==> config.mk <==
export PLATFORM = asap7
export DESIGN_NAME = lcd_scan_gen_flat
export DESIGN_NICKNAME = d
export VERILOG_FILES = /design/src/rtl/lcd_timing_pkg.sv /design/src/rtl/lcd_scan_gen_if.sv /design/src/rtl/lcd_axis_counter.sv /design/src/rtl/lcd_scan_gen.sv /design/src/flat_wrapper.sv
export SDC_FILE = /design/constraint.sdc
export NUM_CORES = 1
export LEC_CHECK = 0
export ABC_AREA = 1
export BUFFER_PORTS_ARGS = -buffer_cell BUFx2_ASAP7_75t_R
export CORE_MARGIN = 2
export CORE_UTILIZATION = 49
export CORNER = BC
export DETAILED_ROUTE_END_ITERATION = 12
export MAX_ROUTING_LAYER = M5
export PLACE_DENSITY = 0.69
export REMOVE_ABC_BUFFERS = 1
export SKIP_LAST_GASP = 1
export SLEW_MARGIN = 15
export SYNTH_ARGS = -nofsm -noshare
export SYNTH_HDL_FRONTEND = slang
export SYNTH_HIERARCHICAL = 1
export SYNTH_MINIMUM_KEEP_SIZE = 0
export SYNTH_SLANG_ARGS = --single-unit
==> constraint.sdc <==
# times in ps, capacitances in fF
create_clock -name i_clk -period 530 [get_ports i_clk]
set_input_delay 53 -clock i_clk [delete_from_list [all_inputs] [get_ports i_clk]]
set_output_delay 53 -clock i_clk [all_outputs]
set_load 2 [all_outputs]
==> src/rtl/lcd_timing_pkg.sv <==
// Panel timing defaults, phase encoding and shared widths for the LCD
// raster scan generator.
package lcd_timing_pkg;

    localparam int DEF_CLK_DIV  = 8;

    localparam int DEF_H_ACTIVE = 480;
    localparam int DEF_H_FP     = 2;
    localparam int DEF_H_SYNC   = 41;
    localparam int DEF_H_BP     = 2;
    localparam int DEF_H_TOTAL  = DEF_H_ACTIVE + DEF_H_FP + DEF_H_SYNC + DEF_H_BP;

    localparam int DEF_V_ACTIVE = 272;
    localparam int DEF_V_FP     = 2;
    localparam int DEF_V_SYNC   = 10;
    localparam int DEF_V_BP     = 2;
    localparam int DEF_V_TOTAL  = DEF_V_ACTIVE + DEF_V_FP + DEF_V_SYNC + DEF_V_BP;

    localparam int COLOR_W = 24;
    localparam int CNT_W   = 10;
    localparam int POS_W   = 9;

    typedef enum logic [1:0] {
        PH_ACTIVE = 2'd0,
        PH_FRONT  = 2'd1,
        PH_SYNC   = 2'd2,
        PH_BACK   = 2'd3
    } phase_e;

endpackage

==> src/rtl/lcd_scan_gen_if.sv <==
// Scan-side bundle: coordinate stream out to the renderers, colour back in,
// and the panel pins.
interface lcd_scan_gen_if;
    import lcd_timing_pkg::*;

    // o_x/o_y change on the o_lcd_clk rising edge; i_color must be stable
    // by the last i_clk of that pixel period, panel pins follow one period later.
    logic [COLOR_W-1:0] i_color;
    logic               o_lcd_clk;
    logic [POS_W-1:0]   o_x;
    logic [POS_W-1:0]   o_y;
    logic [COLOR_W-1:0] o_rgb;
    logic               o_de;
    logic               o_hsync;
    logic               o_vsync;
    logic               o_frame_start;

    modport master (
        input  i_color,
        output o_lcd_clk, o_x, o_y, o_rgb, o_de, o_hsync, o_vsync, o_frame_start
    );

    modport slave (
        output i_color,
        input  o_lcd_clk, o_x, o_y, o_rgb, o_de, o_hsync, o_vsync, o_frame_start
    );

endinterface

==> src/rtl/lcd_axis_counter.sv <==
// One raster axis: wrapping position counter plus its ACTIVE/FRONT/SYNC/BACK
// phase FSM. Used for pixels within a line and for lines within a frame.
module lcd_axis_counter
    import lcd_timing_pkg::*;
#(
    parameter int ACTIVE = DEF_H_ACTIVE,
    parameter int FP     = DEF_H_FP,
    parameter int SYNC   = DEF_H_SYNC,
    parameter int BP     = DEF_H_BP
) (
    input  logic             clk,
    input  logic             rst,
    input  logic             i_en,
    input  logic             i_inc,
    output logic [POS_W-1:0] o_pos_nxt,
    output phase_e           o_phase,
    output phase_e           o_phase_nxt,
    output logic             o_wrap
);

    localparam int TOTAL = ACTIVE + FP + SYNC + BP;
    localparam logic [CNT_W-1:0] LAST    = CNT_W'(TOTAL - 1);
    localparam logic [CNT_W-1:0] B_FRONT = CNT_W'(ACTIVE);
    localparam logic [CNT_W-1:0] B_SYNC  = CNT_W'(ACTIVE + FP);
    localparam logic [CNT_W-1:0] B_BACK  = CNT_W'(ACTIVE + FP + SYNC);

    logic [CNT_W-1:0] cnt_q, cnt_d;
    phase_e           phase_q, phase_d;
    logic             step;

    always_comb begin
        step  = i_en & i_inc;
        cnt_d = cnt_q;
        if (step) begin
            cnt_d = (cnt_q == LAST) ? '0 : cnt_q + CNT_W'(1);
        end
    end

    // Phase follows the post-step count so the next-state view is exact on the tick.
    always_comb begin
        phase_d = phase_q;
        if (step) begin
            case (phase_q)
                PH_ACTIVE: if (cnt_d == B_FRONT) phase_d = PH_FRONT;
                PH_FRONT:  if (cnt_d == B_SYNC)  phase_d = PH_SYNC;
                PH_SYNC:   if (cnt_d == B_BACK)  phase_d = PH_BACK;
                PH_BACK:   if (cnt_d == '0)      phase_d = PH_ACTIVE;
                default:                         phase_d = PH_ACTIVE;
            endcase
        end
    end

    always_ff @(posedge clk or posedge rst) begin
        if (rst) begin
            cnt_q   <= LAST;
            phase_q <= PH_BACK;
        end else begin
            cnt_q   <= cnt_d;
            phase_q <= phase_d;
        end
    end

    always_comb begin
        o_pos_nxt   = cnt_d[POS_W-1:0];
        o_phase     = phase_q;
        o_phase_nxt = phase_d;
        o_wrap      = (cnt_q == LAST);
    end

endmodule

==> src/rtl/lcd_scan_gen.sv <==
// Pixel-clock divider and raster scan master for the RGB LCD: presents x/y to
// the renderers and drives the returned colour to the panel one period later.
module lcd_scan_gen
    import lcd_timing_pkg::*;
#(
    parameter int CLK_DIV  = DEF_CLK_DIV,
    parameter int H_ACTIVE = DEF_H_ACTIVE,
    parameter int H_FP     = DEF_H_FP,
    parameter int H_SYNC   = DEF_H_SYNC,
    parameter int H_BP     = DEF_H_BP,
    parameter int V_ACTIVE = DEF_V_ACTIVE,
    parameter int V_FP     = DEF_V_FP,
    parameter int V_SYNC   = DEF_V_SYNC,
    parameter int V_BP     = DEF_V_BP
) (
    input  logic          i_clk,
    input  logic          i_rst,
    lcd_scan_gen_if.master bus
);

    localparam int DIV_W = $clog2(CLK_DIV);
    localparam logic [DIV_W-1:0] DIV_LAST = DIV_W'(CLK_DIV - 1);
    localparam logic [DIV_W-1:0] DIV_HALF = DIV_W'(CLK_DIV / 2);

    logic [DIV_W-1:0]   div_q, div_d;
    logic               lcd_clk_q, lcd_clk_d;
    logic [POS_W-1:0]   x_q, x_d, y_q, y_d;
    logic [COLOR_W-1:0] rgb_q, rgb_d;
    logic               de_q, de_d;
    logic               hsync_q, hsync_d;
    logic               vsync_q, vsync_d;
    logic               frame_start_q, frame_start_d;

    logic               tick;
    logic               active_cur, active_nxt;
    logic [POS_W-1:0]   h_pos_nxt, v_pos_nxt;
    phase_e             h_phase, h_phase_nxt, v_phase, v_phase_nxt;
    logic               h_wrap, v_wrap;

    assign tick = (div_q == DIV_LAST);

    lcd_axis_counter #(
        .ACTIVE(H_ACTIVE), .FP(H_FP), .SYNC(H_SYNC), .BP(H_BP)
    ) u_h_axis (
        .clk         (i_clk),
        .rst         (i_rst),
        .i_en        (tick),
        .i_inc       (1'b1),
        .o_pos_nxt   (h_pos_nxt),
        .o_phase     (h_phase),
        .o_phase_nxt (h_phase_nxt),
        .o_wrap      (h_wrap)
    );

    lcd_axis_counter #(
        .ACTIVE(V_ACTIVE), .FP(V_FP), .SYNC(V_SYNC), .BP(V_BP)
    ) u_v_axis (
        .clk         (i_clk),
        .rst         (i_rst),
        .i_en        (tick),
        .i_inc       (h_wrap),
        .o_pos_nxt   (v_pos_nxt),
        .o_phase     (v_phase),
        .o_phase_nxt (v_phase_nxt),
        .o_wrap      (v_wrap)
    );

    always_comb begin
        div_d         = tick ? '0 : div_q + DIV_W'(1);
        lcd_clk_d     = (div_d < DIV_HALF);
        active_cur    = (h_phase == PH_ACTIVE) && (v_phase == PH_ACTIVE);
        active_nxt    = (h_phase_nxt == PH_ACTIVE) && (v_phase_nxt == PH_ACTIVE);
        x_d           = x_q;
        y_d           = y_q;
        rgb_d         = rgb_q;
        de_d          = de_q;
        hsync_d       = hsync_q;
        vsync_d       = vsync_q;
        frame_start_d = tick & h_wrap & v_wrap;
        // The tick is also the last cycle of the period: present the next
        // coordinate and ship the colour of the one just finished.
        if (tick) begin
            x_d     = active_nxt ? h_pos_nxt : '0;
            y_d     = active_nxt ? v_pos_nxt : '0;
            de_d    = active_cur;
            rgb_d   = active_cur ? bus.i_color : '0;
            hsync_d = (h_phase != PH_SYNC);
            vsync_d = (v_phase != PH_SYNC);
        end
    end

    always_ff @(posedge i_clk or posedge i_rst) begin
        if (i_rst) begin
            div_q         <= DIV_LAST;
            lcd_clk_q     <= 1'b0;
            x_q           <= '0;
            y_q           <= '0;
            rgb_q         <= '0;
            de_q          <= 1'b0;
            hsync_q       <= 1'b1;
            vsync_q       <= 1'b1;
            frame_start_q <= 1'b0;
        end else begin
            div_q         <= div_d;
            lcd_clk_q     <= lcd_clk_d;
            x_q           <= x_d;
            y_q           <= y_d;
            rgb_q         <= rgb_d;
            de_q          <= de_d;
            hsync_q       <= hsync_d;
            vsync_q       <= vsync_d;
            frame_start_q <= frame_start_d;
        end
    end

    assign bus.o_lcd_clk     = lcd_clk_q;
    assign bus.o_x           = x_q;
    assign bus.o_y           = y_q;
    assign bus.o_rgb         = rgb_q;
    assign bus.o_de          = de_q;
    assign bus.o_hsync       = hsync_q;
    assign bus.o_vsync       = vsync_q;
    assign bus.o_frame_start = frame_start_q;

endmodule

==> src/flat_wrapper.sv <==
// flat-port wrapper written by rule: the top's interface ports become plain ports
module lcd_scan_gen_flat import lcd_timing_pkg::*;
#(
    parameter int CLK_DIV  = DEF_CLK_DIV,
    parameter int H_ACTIVE = DEF_H_ACTIVE,
    parameter int H_FP     = DEF_H_FP,
    parameter int H_SYNC   = DEF_H_SYNC,
    parameter int H_BP     = DEF_H_BP,
    parameter int V_ACTIVE = DEF_V_ACTIVE,
    parameter int V_FP     = DEF_V_FP,
    parameter int V_SYNC   = DEF_V_SYNC,
    parameter int V_BP     = DEF_V_BP
)
  (i_clk, i_rst, bus_i_color, bus_o_lcd_clk, bus_o_x, bus_o_y, bus_o_rgb, bus_o_de, bus_o_hsync, bus_o_vsync, bus_o_frame_start);
  lcd_scan_gen_if bus_i ();
  input  logic i_clk;
  input  logic i_rst;
  input wire logic [$bits(bus_i.i_color)-1:0] bus_i_color;
  output wire logic [$bits(bus_i.o_lcd_clk)-1:0] bus_o_lcd_clk;
  output wire logic [$bits(bus_i.o_x)-1:0] bus_o_x;
  output wire logic [$bits(bus_i.o_y)-1:0] bus_o_y;
  output wire logic [$bits(bus_i.o_rgb)-1:0] bus_o_rgb;
  output wire logic [$bits(bus_i.o_de)-1:0] bus_o_de;
  output wire logic [$bits(bus_i.o_hsync)-1:0] bus_o_hsync;
  output wire logic [$bits(bus_i.o_vsync)-1:0] bus_o_vsync;
  output wire logic [$bits(bus_i.o_frame_start)-1:0] bus_o_frame_start;
  assign bus_i.i_color = bus_i_color;
  assign bus_o_lcd_clk = bus_i.o_lcd_clk;
  assign bus_o_x = bus_i.o_x;
  assign bus_o_y = bus_i.o_y;
  assign bus_o_rgb = bus_i.o_rgb;
  assign bus_o_de = bus_i.o_de;
  assign bus_o_hsync = bus_i.o_hsync;
  assign bus_o_vsync = bus_i.o_vsync;
  assign bus_o_frame_start = bus_i.o_frame_start;
  lcd_scan_gen #(.CLK_DIV(CLK_DIV), .H_ACTIVE(H_ACTIVE), .H_FP(H_FP), .H_SYNC(H_SYNC), .H_BP(H_BP), .V_ACTIVE(V_ACTIVE), .V_FP(V_FP), .V_SYNC(V_SYNC), .V_BP(V_BP)) u_core (.i_clk(i_clk), .i_rst(i_rst), .bus(bus_i));
endmodule
==> Word level (Yosys, flattened, before mapping) <==
Cells that the tools add are included.
{ "classes": {"eq_ne": 17, "n_bitwise": 2, "order_cmp": 1, "n_mux": 20, "reduce_logical": 8, "n_addsub": 3} }
{ "op_table": {"columns": ["cell", "n"], "rows": [
  ["equality test 10 x 9 -> 1 bit (second input constant)", 6],
  ["2-to-1 mux 10 bit", 4],
  ["2-to-1 mux 24 bit", 1],
  ["adder 10 x 1 -> 10 bit (second input constant)", 2],
  ["equality test 10 bit (second input constant)", 2],
  ["zero test 10 bit", 2],
  ["2-to-1 mux 2 bit", 10],
  ["2-to-1 mux 9 bit", 2],
  ["one-hot mux 2 bit (4 select lines)", 2],
  ["equality test 2 bit (second input constant)", 4],
  ["zero test 2 bit", 4],
  ["equality test 2 x 1 -> 1 bit (second input constant)", 2],
  ["inequality test 2 bit (second input constant)", 2],
  ["adder 3 x 1 -> 3 bit (second input constant)", 1],
  ["equality test 3 bit (second input constant)", 1],
  ["< comparator 3 bit (second input constant)", 1],
  ["2-to-1 mux 3 bit", 1],
  ["AND 1 bit", 2],
  ["logical AND 1 bit", 2]
]} }
{ "word_totals": {"inputBits": 26, "regBits": 74, "output_inout_bits": 47} }

==> Longest topological paths before layout <==
Gate-level depths: netlist of run 1.
{ "depth": {"depth_word": 10, "depth_mapped": 20, "ltp_nobuf": 19} }

==> Modules after synthesis <==
Netlist of run 1, hierarchy kept.
{ "modules_own_cells": {"columns": ["mod", "seq_area_each_um2", "area_each_um2", "cells_per_inst", "instances"], "rows": [
  ["lcd_scan_gen", 18.954, 43.827, 263, 1],
  ["lcd_axis_counter (u_core.u_v_axis)", 4.549, 19.406, 165, 1],
  ["lcd_axis_counter (u_core.u_h_axis)", 4.549, 18.123, 151, 1]
]} }

==> Least setup slack after synthesis of run 1 <==
Ideal clock, no wire load.
{ "synth_timing": {"path_kind": "register to register", "start": "register u_core.div_q[0]", "end": "register u_core.x_q[8], in the netlist u_core/bus.o_x[8]", "required_ps": 514.9, "path_slack_ps": 137.0, "synth_period_minus_slack_ps": 393.0, "arrival_ps": 377.8, "stages_incl_launch_ff": 19, "cell_sequence": "DFFASRHQNx1 > NOR2x2 > NAND2x2 > BUFx6f > INVx2 > NAND2x2 > NOR2x2 > NAND3x2 > NOR2x1 > NOR2x1 > OAI21x1 > NOR2x1 > NAND2x1 > AOI21x1 > AOI21x1 > NOR2x2 > BUFx2 > NAND3x1 > OAI21x1"} }
{ "synth_via": {"elab_chain_cells": 10} }
{ "synth_rtl": {"columns": ["item", "line_no", "text"], "rows": [
  ["start: declaration", "lcd_scan_gen.sv:25", "logic [DIV_W-1:0] div_q, div_d;"],
  ["start signal: assignment", "lcd_scan_gen.sv:104", "div_q <= div_d;"],
  ["equality test 3 bit *", "lcd_scan_gen.sv:40", "assign tick = (div_q == DIV_LAST);"],
  ["named net u_core.tick", "lcd_scan_gen.sv:34", "logic tick;"],
  ["AND 1 bit *", "lcd_axis_counter.sv:32", "step = i_en & i_inc;"],
  ["2-to-1 mux 10 bit", "lcd_axis_counter.sv:34", "if (step) begin"],
  ["equality test 10 x 9 -> 1 bit (tied with other cells)", "lcd_axis_counter.sv:46", "PH_SYNC: if (cnt_d == B_BACK) phase_d = PH_BACK;"],
  ["2-to-1 mux 2 bit (on tied branches)", null, null],
  ["one-hot mux 2 bit (4 select lines)", "lcd_axis_counter.sv:43", "case (phase_q)"],
  ["2-to-1 mux 2 bit *", "lcd_axis_counter.sv:42", "if (step) begin"],
  ["named net u_core.v_phase_nxt[0]", "lcd_scan_gen.sv:37", "phase_e h_phase, h_phase_nxt, v_phase, v_phase_nxt;"],
  ["zero test 2 bit *", "lcd_scan_gen.sv:72", "active_nxt = (h_phase_nxt == PH_ACTIVE) && (v_phase_nxt == PH_ACTIVE);"],
  ["logical AND 1 bit *", "lcd_scan_gen.sv:72", null],
  ["2-to-1 mux 9 bit *", "lcd_scan_gen.sv:83", "x_d = active_nxt ? h_pos_nxt : '0;"],
  ["end signal: assignment", "lcd_scan_gen.sv:96", "x_q <= '0;"],
  ["end signal: assignment", "lcd_scan_gen.sv:106", "x_q <= x_d;"],
  ["end: declaration", "lcd_scan_gen.sv:27", "logic [POS_W-1:0] x_q, x_d, y_q, y_d;"]
]} }
Mark *: on every way through the listed nets, which the timed path passes. The rest lies on a longest branch.
A chain may end at the register's enable or synchronous reset.

==> Final worst setup path of run 1 <==
{ "layout_timing": {"start": "register u_core.div_q[0]", "end": "register u_core.x_q[7], in the netlist u_core/bus.o_x[7]"} }
The elaborated chain is that of the path after synthesis.

==> flow_summary.ini, run 1 <==
[grt]
grt_usage_pct = 8.31
m4_usage_pct = 1.90
grt_pass1_wl_um = 2360
grt_max_degree = 75
grt_use_m2_pct = 16.0
grt_busiest_layer = M2
grt-ovfl-total = 0
grt_pass1_vias = 4703
global_route.usage.m3_pct = 11.7

[timing]
setup_violations = 0
min_period_ps = 422
final_hold_viol_count = 0
drv_slew = 0
relSlewSlack_pct = 44.0
finalCritPeriodShare_pct = 79.7
fmax_mhz = 2370
skew_ps = 3.26
worstMarginPinSlew_ps = 179
rsz0062_at_grt = false

[worst_hold_path]
hp-class = primary input to flip-flop

[yosys]
netlist.area_leader.share_pct = 34.5
yosysTopAreaCell = DFFASRHQNx1
yosysWarningCount = 35
ys_top_cells_by_area = DFFASRHQNx1 (34%), NAND3x1 (10%), NAND2x2 (9.5%)
ys_seq_elements = 74
synth.most_common_cell = INVx1
syn_area_um2 = 81.4
ys.flop_type = DFFASRHQNx1
seq_area_frac_synth_pct = 34.5
async_flop_share_pct = 100
syn_area_per_cell_um2 = 0.141
synthCells = 579
synth.distinct_cells = 29
ys_top_cells_by_count = INVx1 (96), DFFASRHQNx1 (74), OAI21x1 (66), NOR2x1 (57), NAND2x2 (53)

[routing]
drt_pre_antenna_iters = 3
route.detailed.drc = 0
ant_nets = 0
drt-initial-drc-count = 87
viasPerCell = 6.12
avgRoutedWirePerCell_um = 1.85
wl_um = 1470
vias = 4877

[cts]
cts_tree = done
cts_setup_buffers = 0
htree_levels = 3
worstSkewPairLatency_ps = 48
numCtsBuffers = 9
clock-sinks = 74
postCtsResizedCells = 0
cts_hold_buf = 0
clockBufferDepth = 2
clk_pin_slew_ps = 19
root_buffer = BUFx4

[floorplan]
core_um2 = 162
initial_utilization_pct = 50.1
num_rows = 47
ios = 73
dieHeight_um = 16.9
die-area_um2 = 285
fp.dieW_um = 16.9

[worst_setup_path]
critPathRequiredTime_ps = 571
cp_data_arrival_time_ps = 464
critPathMaxFanout = 18
end_kind = flip-flop
crit_type = flip-flop to flip-flop
start_kind = flip-flop

[placed_design]
placedCellCount = 781
place_hpwl_um = 1150
port_buffers = 72
place.gp.congestion = 0.619
dpl_cell_area_um2 = 88.5

[outcome]
status = completed

[power_and_ir_drop]
ir_drop_mv = 1.25
p_total_mw = 0.347
power_density_nw_per_um2 = 3820
leakagePower_nw = 47.6

[finish]
areaGrowthSynthToFinish_pct = 11.5
antenna_cells = 0
nets = 724
final_cells = 797
drive_above_1_share_pct = 27.5
design_area_um2 = 90.7

[run]
cap_viol_max_count = 0
==> power by group <==
group	switching, mW	internal, mW	total [mW]
clock	0.0820	0.0834	0.165
combinational	0.0324	0.0152	0.0476
sequential	0.00621	0.127	0.134
==> kinds of logic after synthesis <==
kind of cell    synth area share [%]
buf+inv                         11.1
flops                           34.5
xor+xnor                        1.79
simple gates                    39.7
compound gates                  12.7
other cells                    0.161
==> per-stage QoR <==
step	worst slack [ps]	util [%]	hold slack [ps]	TNS [ps]
6_report	108	55.8	22.7	0
5_1_grt	90.8	55.8	20.2	0
4_1_cts	109	55.8	21.2	0
3_5_place_dp	113	54.5	42.4	0
3_3_place_gp	120	54.5	41.1	0
2_1_floorplan	-63.3	-	39.8	-1140
==> critical path, cell delays in order (launching register included) <==
cell and delay, ps:
DFFASRHQNx1 54, NOR2x2 18, NAND2x2 49, INVx2 32, NAND2x2 34, NOR2x2 21
NAND3x2 19, NOR2x1 12, NOR2x1 14, OAI21x1 18, INVx2 9, NAND2x1 8
NOR2x1 9, NOR2x1 10, AOI21x1 15, NOR2x2 43, NAND3x1 29, OAI21x1 9
==> cell type report <==
| class | count | area [µm²] |
|---|---|---|
| clock buffers | 12 | 1.62 |
| clock inverters | 4 | 0.554 |
| fillers | 868 | 71.7 |
| inverters | 104 | 4.78 |
| multi-input cells | 359 | 44.1 |
| flip-flops and latches | 74 | 28.1 |
| well taps | 94 | 2.74 |
| tie cells | 76 | 3.32 |
| repair buffers | 74 | 5.48 |
==> sequential cells by signal, summed over array words and instances (netlist names) <==
name / count
u_core/bus.o_rgb: 24
u_core/bus.o_x: 9
u_core/bus.o_hsync: 1
u_core/u_h_axis/o_phase: 2
u_core/bus.o_frame_start: 1
u_core/u_v_axis/cnt_q: 10
u_core/div_q: 3
u_core/u_h_axis/cnt_q: 10
u_core/bus.o_lcd_clk: 1
u_core/bus.o_vsync: 1
u_core/bus.o_de: 1
u_core/u_v_axis/o_phase: 2
u_core/bus.o_y: 9
==> layout by cell type, fill, tap and decap left out <==
cell type      n
XOR2x1         1
DFFASRHQNx1   74
NOR2x1        57
TIEHIx1       76
AND2x2        12
AOI21x1       22
OR3x1          1
INVx2          5
XOR2x2         8
NAND2x2       53
BUFx6f         1
BUFx3          1
AND2x4         2
AND4x2         1
AND4x1         1
AND3x1         2
OR2x2          1
NOR2x2        16
BUFx12         3
NAND3x2        2
INVx1         96
INVx4          1
OAI21x1       66
INVx8          1
NAND3x1       51
INVx3          4
AO21x1         1
NOR3x1        16
BUFx4          9
NAND2x1       46
BUFx2         72
CKINVDCx5p33   1
==> routing by layer <==
metal  share of wire (%)  routed length (µm)  vias to the layer above
M1                     -                   -                     1917
M2                    43                 639                     2713
M3                    46                 677                      217
M4                   8.2                 121                       30
M5                   2.3                  34                        0
M6                     0                   0                        0
M7                     0                   0                        -
==> path summary, 6_finish.rpt <==
path                                            from                                  to  slack (ps)  cells after the start
hold reg to reg            u_core/div_q[0]$_DFF_PP1_           u_core/div_q[0]$_DFF_PP1_          40                      0
min in group asynchronous                      i_rst  u_core/u_v_axis/cnt_q[6]$_DFF_PP0_          27                      2
setup / recovery           u_core/div_q[0]$_DFF_PP1_       u_core/bus.o_x[7]$_DFFE_PP0P_         108                     17
setup reg to reg           u_core/div_q[0]$_DFF_PP1_       u_core/bus.o_x[7]$_DFFE_PP0P_         108                     17
hold / removal                       bus_i_color[23]    u_core/bus.o_rgb[23]$_DFFE_PP0P_          23                      3
max in group asynchronous                      i_rst      u_core/bus.o_vsync$_DFFE_PP1P_         383                      3
Note: power is estimated with default switching activity, not from simulation.
==> run 2, diff against run 1 <==
==> constraint.sdc (replaced) <==
# times in ps, capacitances in fF
create_clock -name i_clk -period 420 [get_ports i_clk]
set_input_delay 42 -clock i_clk [delete_from_list [all_inputs] [get_ports i_clk]]
set_output_delay 42 -clock i_clk [all_outputs]
set_load 2 [all_outputs]
==> run 2 against run 1 <==
Register-to-register slack got worse by 75 ps. Sequential share of layout area hardly changed. Non-clock buffer count rose by 5. Critical path depth grew 1. Die area is the same. Clock power up 18%. Combinational power rose by 35%. Critical endpoint is now u_core/bus.o_x[6]$_DFFE_PP0P_.
==> flow_summary.ini, run 2 (same netlist as run 1, synthesis figures left out) <==
[grt]
grt_pass1_vias = 4699
grt-ovfl-total = 0
grt_max_degree = 55
grt_usage_pct = 8.24
grt_pass1_wl_um = 2360

[finish]
areaGrowthSynthToFinish_pct = 11.5
antenna_cells = 0
multi_input_area_um2 = 44.1
fill_cells = 882
regArea_um2 = 28.1
design_area_um2 = 90.7
drive_above_1_share_pct = 28.0
final_cells = 802
largest_register_ff_count = 24
most-common-layout-cells = INVx1 (96), TIEHIx1 (76), DFFASRHQNx1 (74)
nets = 729
final_common_cell = INVx1

[floorplan]
core_um2 = 162
initial_utilization_pct = 50.1
die-area_um2 = 285
num_rows = 47
fp.dieW_um = 16.9
dieHeight_um = 16.9
ios = 73

[timing]
rsz0062_at_grt = false
skew_ps = 3.81
fmax_mhz = 2580
final_hold_viol_count = 0
min_period_ps = 388
relSlewSlack_pct = 40.1
drv_slew = 0
setup_violations = 0
setup_ws_ps = 32.3
finalCritPeriodShare_pct = 92.3
worstMarginPinSlew_ps = 192

[worst_setup_path]
start_kind = flip-flop
r2r_slack_ps = 32
end_kind = flip-flop
cp_data_arrival_time_ps = 429
crit_type = flip-flop to flip-flop
critPathMaxFanout = 18
critPathRequiredTime_ps = 461

[placed_design]
place_ws_ps = 37.1
port_buffers = 72
placedCellCount = 786
dpl_cell_area_um2 = 88.9
place_hpwl_um = 1160
place.gp.congestion = 0.609

[cts]
worstSkewPairLatency_ps = 48
cts_tree = done
cts_setup_buffers = 0
htree_levels = 3
clk_pin_slew_ps = 20
cts_hold_buf = 0
root_buffer = BUFx4
numCtsBuffers = 9
clock-sinks = 74
postCtsResizedCells = 0
clockBufferDepth = 2

[routing]
route.detailed.drc = 0
avgRoutedWirePerCell_um = 1.80
wl_um = 1440
ant_nets = 0
vias = 4859
viasPerCell = 6.06
drt-initial-drc-count = 67
drt_pre_antenna_iters = 3

[worst_hold_path]
hp-class = primary input to flip-flop

[power_and_ir_drop]
ir_drop_mv = 1.54
leakagePower_nw = 47.9
power_density_nw_per_um2 = 4690

[run]
cap_viol_max_count = 0

[outcome]
status = completed
-- run 2: cell types whose count changed in the layout (fill, tap and decap cells not counted), sizes merged --
cell,previous run,this run
CKINVDC,1,0
BUF,86,90
INV,107,109
-- run 2: path summary, 6_finish.rpt --
check	from	to	cells past startpoint
max	u_core/u_h_axis/cnt_q[7]$_DFF_PP0_	u_core/bus.o_x[6]$_DFFE_PP0P_	18
min reg2reg	u_core/div_q[0]$_DFF_PP1_	u_core/div_q[0]$_DFF_PP1_	0
max in group asynchronous	i_rst	u_core/bus.o_x[1]$_DFFE_PP0P_	3
min in group asynchronous	i_rst	u_core/u_h_axis/cnt_q[7]$_DFF_PP0_	2
max reg2reg	u_core/u_h_axis/cnt_q[7]$_DFF_PP0_	u_core/bus.o_x[6]$_DFFE_PP0P_	18
min	bus_i_color[18]	u_core/bus.o_rgb[18]$_DFFE_PP0P_	3
-- run 2: per-layer routing --
metal	vias up	wire length (µm)	global-route usage [%]
M4	35	109	1.80
M2	2692	626	15.3
M6	0	0	-
M5	0	29	1.51
M3	204	678	12.2
M7	-	0	-
M1	1928	-	-
-- run 2: cell type report --
| type | count | area share, % |
|---|---|---|
| inverters | 104 | 5.27 |
| tie cells | 76 | 3.66 |
| multi-input cells | 359 | 48.6 |
| flip-flops and latches | 74 | 30.9 |
| clock buffers | 11 | 1.53 |
| repair buffers | 79 | 6.52 |
| well taps | 94 | 3.02 |
| clock inverters | 5 | 0.466 |
-- run 2: where the power goes --
group	total, mW	switching [mW]	internal [mW]
Sequential	0.166	0.00560	0.161
Combinational	0.0643	0.0433	0.0210
Clock	0.194	0.104	0.0907
-- run 2: stage by stage --
| stage | TNS, ps | power (mW) | util (%) | hold slack (ps) |
|---|---|---|---|---|
| 2_1_floorplan | -4091 | 0.222 | - | 39.8 |
| 3_3_place_gp | 0 | 0.235 | 54.8 | 41.2 |
| 3_5_place_dp | 0 | 0.236 | 54.8 | 41.7 |
| 4_1_cts | 0 | 0.429 | 55.9 | 9.97 |
| 5_1_grt | 0 | 0.441 | 55.9 | 9.46 |
| 6_report | 0 | 0.425 | 55.9 | 11.6 |
-- run 2: critical path: stages (launching register included) --
cell         delay (ps)
DFFASRHQNx1          56
NAND2x1              22
NOR2x1               16
INVx1                14
NOR2x1               20
NAND2x2              28
NOR2x2               21
NAND3x2              19
NOR2x1               12
NOR2x1               14
OAI21x1              18
INVx2                 9
NAND2x1               8
NOR2x1                9
NOR2x1               10
AOI21x1              15
NOR2x2               42
NAND3x1              28
OAI21x1               9
==> run 3, diff against run 2 <==
--- a/config.mk
+++ b/config.mk
@@ -8,11 +8,11 @@
 export ABC_AREA = 1
 export BUFFER_PORTS_ARGS = -buffer_cell BUFx2_ASAP7_75t_R
 export CORE_MARGIN = 2
-export CORE_UTILIZATION = 49
+export CORE_UTILIZATION = 46
 export CORNER = BC
 export DETAILED_ROUTE_END_ITERATION = 12
 export MAX_ROUTING_LAYER = M5
-export PLACE_DENSITY = 0.69
+export PLACE_DENSITY = 0.66
 export REMOVE_ABC_BUFFERS = 1
 export SKIP_LAST_GASP = 1
 export SLEW_MARGIN = 15
==> run 3 against run 2 <==
Worst hold slack gained 0.87 ps. Largest cell class unchanged. Final area hardly changed. Final cell count rose by 0.12%. Largest power group unchanged.
==> flow_summary.ini, run 3 (same netlist as run 1, synthesis figures left out) <==
[timing]
relSlewSlack_pct = 51.9
fmax_mhz = 2600
final_hold_viol_count = 0
worstMarginPinSlew_ps = 154
rsz0062_at_grt = false
holdWs_ps = 12.5
skew_ps = 3.64
min_period_ps = 385
finalCritPeriodShare_pct = 91.7
drv_slew = 0
setup_violations = 0
fin_tns_setup_ps = 0

[worst_setup_path]
cp_data_arrival_time_ps = 426
crit_type = flip-flop to flip-flop
end_kind = flip-flop
r2r_slack_ps = 35
critPathRequiredTime_ps = 460
critPathMaxFanout = 18
start_kind = flip-flop

[grt]
grt_max_degree = 59
grt_pass1_vias = 4747
grt-ovfl-total = 0
grt_pass1_wl_um = 2400
grt_usage_pct = 7.88

[routing]
drt-initial-drc-count = 87
wl_um = 1450
drt_pre_antenna_iters = 2
route.detailed.drc = 0
viasPerCell = 6.03
vias = 4841
avgRoutedWirePerCell_um = 1.80
ant_nets = 0

[finish]
nets = 728
most-common-layout-cells = INVx1 (96), TIEHIx1 (76), DFFASRHQNx1 (74)
final_cells = 803
finish.utilization_pct = 52.9
drive_above_1_share_pct = 27.9
largest_register_ff_count = 24
antenna_cells = 0
fill_cells = 887
final_common_cell = INVx1
areaGrowthSynthToFinish_pct = 11.5

[cts]
worstSkewPairLatency_ps = 47
cts_setup_buffers = 0
clock-sinks = 74
numCtsBuffers = 9
cts_hold_buf = 0
postCtsResizedCells = 0
clk_pin_slew_ps = 18
clockBufferDepth = 2
htree_levels = 3
cts_tree = done
root_buffer = BUFx4

[worst_hold_path]
hp-class = primary input to flip-flop

[placed_design]
port_buffers = 72
place.gp.congestion = 0.612
place_hpwl_um = 1150
placedCellCount = 787

[floorplan]
fp.dieW_um = 17.3
dieHeight_um = 17.3
core_um2 = 171
initial_utilization_pct = 47.4
num_rows = 48
die-area_um2 = 299
ios = 73

[run]
cap_viol_max_count = 0

[power_and_ir_drop]
ir_drop_mv = 1.85
leakagePower_nw = 47.8
power_density_nw_per_um2 = 4670

[outcome]
status = completed
run 3: changes by cell type in the layout (fill, tap and decap cells not counted):
| cell | change |
|---|---|
| BUFx12 | -1 |
| BUFx2 | +1 |
| BUFx3 | -1 |
| BUFx8 | +2 |
| INVx3 | -1 |
| INVx5 | -1 |
run 3: stage by stage:
step | setup WS [ps] | total power, mW | cell area [µm²]
6_report | 34.7 | 0.424 | 90.7
5_1_grt | 15.5 | 0.440 | 90.7
3_3_place_gp | 42.4 | 0.235 | 88.9
2_1_floorplan | -173 | 0.222 | 80.3
3_5_place_dp | 38.7 | 0.235 | 88.9
4_1_cts | 35.1 | 0.428 | 90.7
run 3: final cells by class:
| class | instances | area (µm²) | share of cell area (%) |
|---|---|---|---|
| Clock inverter | 3 | 0.248 | 0.273 |
| Tap cell | 96 | 2.80 | 3.09 |
| Tie cell | 76 | 3.32 | 3.66 |
| Timing Repair Buffer | 78 | 5.83 | 6.43 |
| Inverter | 104 | 4.78 | 5.27 |
| Sequential cell | 74 | 28.1 | 30.9 |
| Multi-Input combinational cell | 359 | 44.1 | 48.6 |
| Clock buffer | 13 | 1.57 | 1.74 |
run 3: path summary, 6_finish.rpt:
path	start	end	depth (start not counted)
max	u_core/u_h_axis/cnt_q[7]$_DFF_PP0_	u_core/bus.o_x[5]$_DFFE_PP0P_	18
min	bus_i_color[6]	u_core/bus.o_rgb[6]$_DFFE_PP0P_	3
max reg2reg	u_core/u_h_axis/cnt_q[7]$_DFF_PP0_	u_core/bus.o_x[5]$_DFFE_PP0P_	18
min reg2reg	u_core/div_q[0]$_DFF_PP1_	u_core/div_q[0]$_DFF_PP1_	0
max in group asynchronous	i_rst	u_core/bus.o_rgb[7]$_DFFE_PP0P_	3
min in group asynchronous	i_rst	u_core/u_h_axis/cnt_q[8]$_DFF_PP0_	2
run 3: per-layer routing:
layer  share of wire, %  global-route usage, %  vias to the layer above  routed length (µm)
M4                  6.1                   1.62                       32                  88
M3                   47                   11.3                      163                 679
M5                  2.3                   1.65                        0                  33
M2                   44                   14.9                     2720                 642
M7                    0                      -                        -                   0
M6                    0                      -                        0                   0
M1                    -                      -                     1926                   -
run 3: power breakdown:
part | switching, mW | internal, mW | leakage, nW
Combinational | 0.0434 | 0.0207 | 38.8
Sequential | 0.00561 | 0.161 | 7.65
Clock | 0.0975 | 0.0958 | 1.44
Total | 0.146 | 0.277 | 47.8
run 3: worst max-delay path, cell delays in order, from the launching register on:
cell	delay [ps]
DFFASRHQNx1	56
NAND2x1	22
NOR2x1	16
INVx1	14
NOR2x1	20
NAND2x2	27
NOR2x2	21
NAND3x2	19
NOR2x1	12
NOR2x1	14
OAI21x1	18
INVx2	9
NAND2x1	8
NOR2x1	9
NOR2x1	10
AOI21x1	15
NOR2x2	42
NAND3x1	29
OAI21x1	9
